**src/rtl/sched_task_sel_rr_pkg.sv**
```systemverilog
// sched_pkg: shared defaults, task-ID type and selector FSM states.
package sched_pkg;
  localparam int SCHED_ID_W_DEF = 4;
  localparam int SCHED_NCH_DEF = 4;
  typedef logic [SCHED_ID_W_DEF-1:0] task_id_t;
  typedef enum logic {EMPTY, FULL} sel_state_t;
endpackage

```
**src/rtl/sched_task_sel_rr_if.sv**
```systemverilog
// sched_task_sel_rr_if: request-side and dispatch-side handshake of the task selector.
interface sched_task_sel_rr_if
  import sched_pkg::*;
#(
  parameter int N_CH = SCHED_NCH_DEF,
  parameter int ID_W = SCHED_ID_W_DEF
);
  localparam int CH_W = $clog2(N_CH);
  logic [N_CH-1:0] in_valid;
  logic [N_CH*ID_W-1:0] in_id;
  logic [N_CH-1:0] in_ack;
  logic out_valid;
  logic [ID_W-1:0] out_id;
  logic [CH_W-1:0] out_ch;
  logic out_ready;
  modport master(output in_valid, in_id, out_ready, input in_ack, out_valid, out_id, out_ch);
  modport slave(input in_valid, in_id, out_ready, output in_ack, out_valid, out_id, out_ch);
endinterface

```
**src/rtl/sched_rr_arb.sv**
```systemverilog
// sched_rr_arb: combinational round-robin pick, first request at or above ptr with wrap.
module sched_rr_arb
  import sched_pkg::*;
#(
  parameter int N_CH = SCHED_NCH_DEF,
  localparam int CH_W = $clog2(N_CH)
) (
  input  logic [N_CH-1:0] req,
  input  logic [CH_W-1:0] ptr,
  output logic [N_CH-1:0] gnt,
  output logic [CH_W-1:0] gnt_idx,
  output logic            any
);
  always_comb begin
    any = |req;
    gnt_idx = '0;
    // Descending scan so the closest request after ptr is written last and wins.
    for (int k = N_CH - 1; k >= 0; k--) begin
      logic [CH_W-1:0] j;
      j = CH_W'((int'(ptr) + k) % N_CH);
      gnt_idx = req[j] ? j : gnt_idx;
    end
    gnt = '0;
    gnt[gnt_idx] = any;
  end
endmodule

```
**src/rtl/sched_task_sel_rr.sv**
```systemverilog
// sched_task_sel_rr: N:1 round-robin task-ID selector with registered valid/ready output.
// Define SCHED_SEL_STARVE_CNT_EN to add per-channel wait counters and the starve_max output.
module sched_task_sel_rr
  import sched_pkg::*;
#(
  parameter int N_CH = SCHED_NCH_DEF,
  parameter int ID_W = SCHED_ID_W_DEF,
  localparam int CH_W = $clog2(N_CH)
) (
  input  logic clk,
  input  logic rst_n,
  sched_task_sel_rr_if.slave bus
`ifdef SCHED_SEL_STARVE_CNT_EN
  ,
  output logic [7:0] starve_max
`endif
);
  sel_state_t state_q, state_d;
  logic [ID_W-1:0] id_q, id_d;
  logic [CH_W-1:0] ch_q, ch_d, ptr_q, ptr_d, gnt_idx;
  logic [N_CH-1:0] gnt;
  logic any, cap;

  sched_rr_arb #(.N_CH(N_CH)) u_arb (
    .req(bus.in_valid),
    .ptr(ptr_q),
    .gnt(gnt),
    .gnt_idx(gnt_idx),
    .any(any)
  );

  assign cap = (state_q == EMPTY) | bus.out_ready;

  always_ff @(posedge clk or negedge rst_n)
    if (!rst_n) state_q <= EMPTY;
    else state_q <= state_d;

  always_comb state_d = cap ? (any ? FULL : EMPTY) : state_q;

  always_comb begin
    bus.out_valid = state_q == FULL;
    // Gating on rst_n keeps a captured-looking grant from leaking out while held in reset.
    bus.in_ack = (cap & rst_n) ? gnt : '0;
  end

  always_comb begin
    id_d = cap ? (any ? bus.in_id[int'(gnt_idx)*ID_W +: ID_W] : '0) : id_q;
    ch_d = cap ? (any ? gnt_idx : '0) : ch_q;
    ptr_d = (cap & any) ? ((gnt_idx == CH_W'(N_CH - 1)) ? '0 : gnt_idx + CH_W'(1)) : ptr_q;
  end

  always_ff @(posedge clk or negedge rst_n)
    if (!rst_n) begin
      id_q <= '0;
      ch_q <= '0;
      ptr_q <= '0;
    end else begin
      id_q <= id_d;
      ch_q <= ch_d;
      ptr_q <= ptr_d;
    end

  assign bus.out_id = id_q;
  assign bus.out_ch = ch_q;

`ifdef SCHED_SEL_STARVE_CNT_EN
  logic [7:0] cnt_q[N_CH];
  logic [7:0] cnt_d[N_CH];
  logic [7:0] max_d;

  always_comb begin
    max_d = '0;
    for (int i = 0; i < N_CH; i++) begin
      cnt_d[i] = bus.in_ack[i] ? '0 : (bus.in_valid[i] & ~&cnt_q[i]) ? cnt_q[i] + 8'd1 : cnt_q[i];
      max_d = (cnt_q[i] > max_d) ? cnt_q[i] : max_d;
    end
  end

  always_ff @(posedge clk or negedge rst_n)
    if (!rst_n) begin
      for (int i = 0; i < N_CH; i++) cnt_q[i] <= '0;
      starve_max <= '0;
    end else begin
      for (int i = 0; i < N_CH; i++) cnt_q[i] <= cnt_d[i];
      starve_max <= max_d;
    end
`endif
endmodule

```
**src/flat_wrapper.sv**
```systemverilog
// flat-port wrapper written by rule: the top's interface ports become plain ports
module sched_task_sel_rr_flat import sched_pkg::*;
#(
  parameter int N_CH = SCHED_NCH_DEF,
  parameter int ID_W = SCHED_ID_W_DEF,
  localparam int CH_W = $clog2(N_CH)
)
  (clk, rst_n, bus_in_valid, bus_in_id, bus_out_ready, bus_in_ack, bus_out_valid, bus_out_id, bus_out_ch);
  sched_task_sel_rr_if #(.N_CH(N_CH), .ID_W(ID_W)) bus_i ();
  input  logic clk;
  input  logic rst_n;
  input wire logic [$bits(bus_i.in_valid)-1:0] bus_in_valid;
  input wire logic [$bits(bus_i.in_id)-1:0] bus_in_id;
  input wire logic [$bits(bus_i.out_ready)-1:0] bus_out_ready;
  output wire logic [$bits(bus_i.in_ack)-1:0] bus_in_ack;
  output wire logic [$bits(bus_i.out_valid)-1:0] bus_out_valid;
  output wire logic [$bits(bus_i.out_id)-1:0] bus_out_id;
  output wire logic [$bits(bus_i.out_ch)-1:0] bus_out_ch;
  assign bus_i.in_valid = bus_in_valid;
  assign bus_i.in_id = bus_in_id;
  assign bus_i.out_ready = bus_out_ready;
  assign bus_in_ack = bus_i.in_ack;
  assign bus_out_valid = bus_i.out_valid;
  assign bus_out_id = bus_i.out_id;
  assign bus_out_ch = bus_i.out_ch;
  sched_task_sel_rr #(.N_CH(N_CH), .ID_W(ID_W)) u_core (.clk(clk), .rst_n(rst_n), .bus(bus_i));
endmodule
```
**config.mk**
```make
export PLATFORM = ihp-sg13g2
export DESIGN_NAME = sched_task_sel_rr_flat
export DESIGN_NICKNAME = d
export VERILOG_FILES = /design/src/rtl/sched_task_sel_rr_pkg.sv /design/src/rtl/sched_task_sel_rr_if.sv /design/src/rtl/sched_rr_arb.sv /design/src/rtl/sched_task_sel_rr.sv /design/src/flat_wrapper.sv
export SDC_FILE = /design/constraint.sdc
export NUM_CORES = 1
export LEC_CHECK = 0
export BUFFER_PORTS_ARGS = -buffer_cell sg13g2_buf_2
export CAP_MARGIN = 20
export CELL_PAD_IN_SITES_DETAIL_PLACEMENT = 1
export CELL_PAD_IN_SITES_GLOBAL_PLACEMENT = 2
export CORE_MARGIN = 20
export CORE_UTILIZATION = 29
export CTS_CLUSTER_DIAMETER = 50
export DETAILED_ROUTE_END_ITERATION = 12
export PLACE_DENSITY_LB_ADDON = 0.05
export SYNTH_ARGS = -nofsm -noshare
export SYNTH_HDL_FRONTEND = slang
export SYNTH_HIERARCHICAL = 1
export SYNTH_SLANG_ARGS = --single-unit
```
**constraint.sdc**
```tcl
create_clock -name clk -period 1.5 [get_ports clk]
set_input_delay 0.075 -clock clk [delete_from_list [all_inputs] [get_ports clk]]
set_output_delay 0.075 -clock clk [all_outputs]
set_load 0.01 [all_outputs]
```
==> results.sh, run 1 <==
export IMPL_outcome="complete, no violations"
export IMPL_antenna_left=0
export IMPL_finalClockSkew_ns=0.00343
export IMPL_period_minus_slack_ns=1.27
export IMPL_cp_required_ns=1.54
export IMPL_cts_made_buffers=3
export IMPL_fin_hold_ws_ns=0.123
export IMPL_cts_sinks=9
export IMPL_yosys_warnings=5
export IMPL_syn_to_final_growth_pct=25.9
export IMPL_netlist_instances=78
export IMPL_routed_via_density=5.10
export IMPL_syn_area_um2=1220
export IMPL_fmax_mhz=790
export IMPL_synth_seq_area_share_pct=36.2
export IMPL_cts_hold_buf=0
export IMPL_cts_resized=0
export IMPL_grt_antenna_before_repair=0
export IMPL_worst_setup_path_end_kind="flip-flop"
export IMPL_initial_core_util_pct=31.3
export IMPL_synth_top_cell_area_share_pct=36.2
export IMPL_drive_above_1_share_pct=35.9
export IMPL_p_leak_nw=143
export IMPL_pre_cts_slack_ns=0.218
export IMPL_ios=34
export IMPL_grt_busiest_layer="Metal2"
export IMPL_finalWirelength_mm=2.93
export IMPL_cts_htree_levels=1
export IMPL_taps=0
export IMPL_grt_max_degree=9
export IMPL_fin_nets=141
export IMPL_syn_nets=101
export IMPL_firstDrtPassIters=4
export IMPL_drt_iter0_drc=32
export IMPL_io_buffers=33
export IMPL_crit_arrival_ns=1.30
export IMPL_power_density_nw_per_um2=626
export IMPL_vias=597
export IMPL_grt_pass1_wl_mm=4.49
export IMPL_wl_per_cell_um=25.0
export IMPL_metal2_usage_pct=9.67
export IMPL_overflow=0
export IMPL_worstSetupPathType="flip-flop to flip-flop"
export IMPL_use_metal4_pct=0
export IMPL_ys_types=21
export IMPL_critPathLaunchType="flip-flop"
export IMPL_grt_usage_pct=3.86
export IMPL_core_area_um2=3890
export IMPL_dieArea_um2=11000
export IMPL_nFillCells=300
export IMPL_worstMarginPinSlew_ns=0.353
export IMPL_grt_pass1_vias=701
export IMPL_tns_ns=0
export IMPL_drt_drc_violations_left=0
export IMPL_cts_tree="done"
export IMPL_final_common_cell="buf_2"
export IMPL_die_x_um=105
export IMPL_finalCritPeriodShare_pct=84.4
export IMPL_rsz0062_at_grt="no"
export IMPL_maxCapViolCount=0
export IMPL_finalHoldViolations=0
export IMPL_peakVddDrop_uv=2660
export IMPL_metal3_usage_pct=6.24
export IMPL_clock_root_buffer="buf_2"
export IMPL_place_congestion=0.516
export IMPL_syn_avg_cell_area_um2=15.6
export IMPL_setup_viol=0
export IMPL_postCtsSetupRepairBufs=0
export IMPL_rows=16
export IMPL_worst_slack_ns=0.233
export IMPL_clock_latency_ns=0.15
export IMPL_synthTopCellsByArea="dfrbpq_1, mux4_1, o21ai_1, a21oi_1, mux2_1"
export IMPL_die_h_um=105
export IMPL_maxSlewHeadroom_pct=85.9
export IMPL_ys_ff_latch=9
export IMPL_yosysTopAreaCell="dfrbpq_1"
export IMPL_drv_slew=0
export IMPL_drv_fanout=0
export IMPL_n_antenna_cell=0
export IMPL_ctsLongestPathBuffers=2
export IMPL_cts_clk_slew_worst_paths_ns=0.06
export IMPL_final_cell_mix="buf_2, inv_1, o21ai_1, dfrbpq_1, a21oi_1"
export IMPL_hold_class="input port to asynchronous set/reset pin"
export IMPL_hpwl_mm=2.47
export IMPL_crit_fanout=7
cell usage after synthesis (all sizes together):
cell type  count
a21oi          7
inv           10
nand2          7
and2           5
nor2           4
dfrbpq         9
nor2b          3
mux4           4
mux2           3
a22oi          1
a221oi         1
nand2b         7
xor2           1
o21ai         10
or3            1
buf            2
nand3          3
cells by family after synthesis:
group           synth area share (%)
simple gates                    22.4
compound gates                  14.8
buf+inv                         8.50
flops                           36.2
mux                             17.0
xor+xnor                        1.19
layer usage:
| layer | up-vias | routed length, µm |
|---|---|---|
| Metal1 | 354 | - |
| Metal2 | 241 | 1690 |
| Metal3 | 2 | 1240 |
| Metal4 | 0 | 4 |
| Metal5 | - | 0 |
final cells by class:
class                   instances  area (µm²)  area share [%]
clock buffers                   3        27.2            1.78
clock inverters                 1        5.44           0.355
repair buffers                 37         330            21.5
inverters                      10        56.2            3.67
flip-flops and latches          9         441            28.8
multi-input cells              57         673            43.9
worst paths after layout:
kind / startpoint / to / slack, ns / cells past startpoint
max in group asynchronous: rst_n / u_core/bus.out_id[1]$_DFFE_PN0P_ / 1.13 / 2
max: u_core/ptr_q[1]$_DFFE_PN0P_ / u_core/bus.out_id[1]$_DFFE_PN0P_ / 0.23 / 7
max reg2reg: u_core/ptr_q[1]$_DFFE_PN0P_ / u_core/bus.out_id[1]$_DFFE_PN0P_ / 0.23 / 7
min: rst_n / u_core/bus.out_valid$_DFFE_PN0P_ / 0.12 / 1
min in group clk: bus_out_ready / u_core/bus.out_id[0]$_DFFE_PN0P_ / 0.18 / 4
min reg2reg: u_core/bus.out_id[0]$_DFFE_PN0P_ / u_core/bus.out_id[0]$_DFFE_PN0P_ / 0.29 / 2
power breakdown:
| part | switching [mW] | total (mW) | internal (mW) |
|---|---|---|---|
| logic | 0.183 | 0.414 | 0.232 |
| registers | 0.0339 | 0.454 | 0.421 |
| clock network | 0.0497 | 0.0915 | 0.0417 |
| total | 0.266 | 0.960 | 0.694 |
critical path: stages, from the launching register on:
cell and delay [ns]:
dfrbpq_1 0.23, buf_1 0.16, nor2b_2 0.09, a22oi_1 0.07, a21oi_1 0.31, mux4_1 0.20
inv_1 0.04, o21ai_1 0.05
state kept, by name (all words and copies together) (netlist names):
signal,cells
u_core/bus.out_ch,2
u_core/bus.out_id,4
u_core/bus.out_valid,1
u_core/ptr_q,2
per-stage QoR:
stage	total power, mW	util (%)	instances	instance area [µm²]
5_1_grt	1.02	39.4	117	1530
4_1_cts	0.973	39.4	117	1530
3_3_place_gp	0.874	38.6	113	1500
6_report	0.960	39.4	117	1530
3_5_place_dp	0.882	38.6	113	1500
2_1_floorplan	0.788	-	78	1220
Note: power is estimated with default switching activity, not from simulation.
==> run 2: changes to the inputs <==
Clock period 1.5 ns to 1.25 ns, I/O delays scaled along.
==> results.sh, run 2 (synthesis results as in run 1) <==
export IMPL_outcome="complete, no violations"
export IMPL_power_density_nw_per_um2=757
export IMPL_worstMarginPinSlew_ns=0.209
export IMPL_ctsLongestPathBuffers=2
export IMPL_cts_hold_buf=0
export IMPL_cts_tree="done"
export IMPL_grt_antenna_before_repair=0
export IMPL_wl_per_cell_um=25.2
export IMPL_critPathLaunchType="flip-flop"
export IMPL_drv_fanout=0
export IMPL_reg2reg_depth=7
export IMPL_cp_required_ns=1.29
export IMPL_drt_iter0_drc=29
export IMPL_die_x_um=105
export IMPL_ios=34
export IMPL_antenna_left=0
export IMPL_rsz0062_at_grt="no"
export IMPL_finalClockSkew_ns=0.0108
export IMPL_final_cell_area_um2=1550
export IMPL_cts_clk_slew_worst_paths_ns=0.07
export IMPL_tns_ns=0
export IMPL_syn_to_final_growth_pct=27.4
export IMPL_cts_htree_levels=1
export IMPL_die_h_um=105
export IMPL_clock_latency_ns=0.16
export IMPL_period_minus_slack_ns=1.15
export IMPL_io_buffers=33
export IMPL_clock_root_buffer="buf_2"
export IMPL_maxCapViolCount=0
export IMPL_largest_register_ff_count=4
export IMPL_drv_slew=0
export IMPL_grt_pass1_wl_mm=4.54
export IMPL_core_area_um2=3890
export IMPL_finalHoldViolations=0
export IMPL_dieArea_um2=11000
export IMPL_crit_fanout=7
export IMPL_overflow=0
export IMPL_hold_class="input port to asynchronous set/reset pin"
export IMPL_max_stage_delay_ns=0.24
export IMPL_cts_sinks=9
export IMPL_slowest_stage="dfrbpq_1"
export IMPL_fmax_mhz=869
export IMPL_peakVddDrop_uv=3990
export IMPL_initial_core_util_pct=31.3
export IMPL_p_leak_nw=140
export IMPL_hpwl_mm=2.45
export IMPL_final_common_cell="buf_2"
export IMPL_grt_usage_pct=3.93
export IMPL_cts_made_buffers=3
export IMPL_maxSlewHeadroom_pct=91.7
export IMPL_taps=0
export IMPL_finalCritPeriodShare_pct=92.1
export IMPL_grt_max_degree=9
export IMPL_setup_viol=0
export IMPL_routed_via_density=5.19
export IMPL_drt_drc_violations_left=0
export IMPL_power_mw=1.17
export IMPL_firstDrtPassIters=4
export IMPL_drive_above_1_share_pct=38.1
export IMPL_worstSetupPathType="flip-flop to flip-flop"
export IMPL_place_congestion=0.518
export IMPL_rows=16
export IMPL_crit_arrival_ns=1.19
export IMPL_finalWirelength_mm=2.97
export IMPL_worstPathCellList="mux2_1 -> nor2_1 -> a221oi_1 -> buf_4 -> mux4_1 -> inv_1 -> o21ai_1"
export IMPL_fin_nets=142
export IMPL_worst_setup_path_end_kind="flip-flop"
export IMPL_final_cell_mix="buf_2, inv_1, o21ai_1, dfrbpq_1, a21oi_1"
export IMPL_n_antenna_cell=0
export IMPL_vias=612
export IMPL_rrSetupSlack_ns=0.1
export IMPL_placed_area_um2=1520
export IMPL_grt_pass1_vias=699
[run 2: cell count changes in the layout (fill, tap and decap cells not counted), sizes merged]
cell and change:
buf +1
[run 2: layout make-up]
cell class                      count  area [µm²]
Timing Repair Buffer               38         348
Clock buffer                        3        27.2
Sequential cell                     9         441
Inverter                           10        56.2
Clock inverter                      1        5.44
Multi-Input combinational cell     57         673
Fill cell                         303        2340
[run 2: metal layers]
layer	vias to the layer above	wire (µm)	track usage, %
Metal1	355	-	-
Metal2	254	1680	9.76
Metal3	3	1280	6.40
Metal4	0	10	0
Metal5	-	0	0
[run 2: path summary, 6_finish.rpt]
kind,startpoint,end
setup / recovery,u_core/ptr_q[1]$_DFFE_PN0P_,u_core/bus.out_id[1]$_DFFE_PN0P_
hold / removal,rst_n,u_core/bus.out_valid$_DFFE_PN0P_
setup reg to reg,u_core/ptr_q[1]$_DFFE_PN0P_,u_core/bus.out_id[1]$_DFFE_PN0P_
hold reg to reg,u_core/bus.out_id[0]$_DFFE_PN0P_,u_core/bus.out_id[0]$_DFFE_PN0P_
max in group asynchronous,rst_n,u_core/bus.out_id[1]$_DFFE_PN0P_
min in group clk,bus_out_ready,u_core/bus.out_id[2]$_DFFE_PN0P_
[run 2: metrics by stage]
stage | worst slack, ns | utilization [%] | hold WS, ns | cells
floorplan | 0.162 | - | 0.160 | 78
global placement | 0.126 | 38.9 | 0.267 | 114
detailed placement | 0.0896 | 38.9 | 0.270 | 114
CTS | 0.0652 | 39.8 | 0.104 | 118
global route | 0.00553 | 39.9 | 0.100 | 118
finish | 0.0987 | 39.9 | 0.109 | 118
[run 2: where the power goes]
part | switching, mW | internal (mW) | total [mW]
Combinational | 0.219 | 0.293 | 0.511
Clock | 0.0663 | 0.0502 | 0.117
Sequential | 0.0426 | 0.504 | 0.547
Total | 0.328 | 0.847 | 1.17
[run 2: repair_timing]
| action | in CTS | in global routing |
|---|---|---|
| gates resized for setup | 0 | 2 |
| setup buffers | 0 | 0 |
| endpoints found under the setup margin | 0 | 5 |
[run 2: critical path, delay by kind of cell (launching register included)]
kind	cells	cell delay, ns
muxes	2	0.40
AOI/OAI and AO/OA	2	0.14
buffers and inverters	2	0.22
DFF	1	0.24
and+or+nand+nor	1	0.04
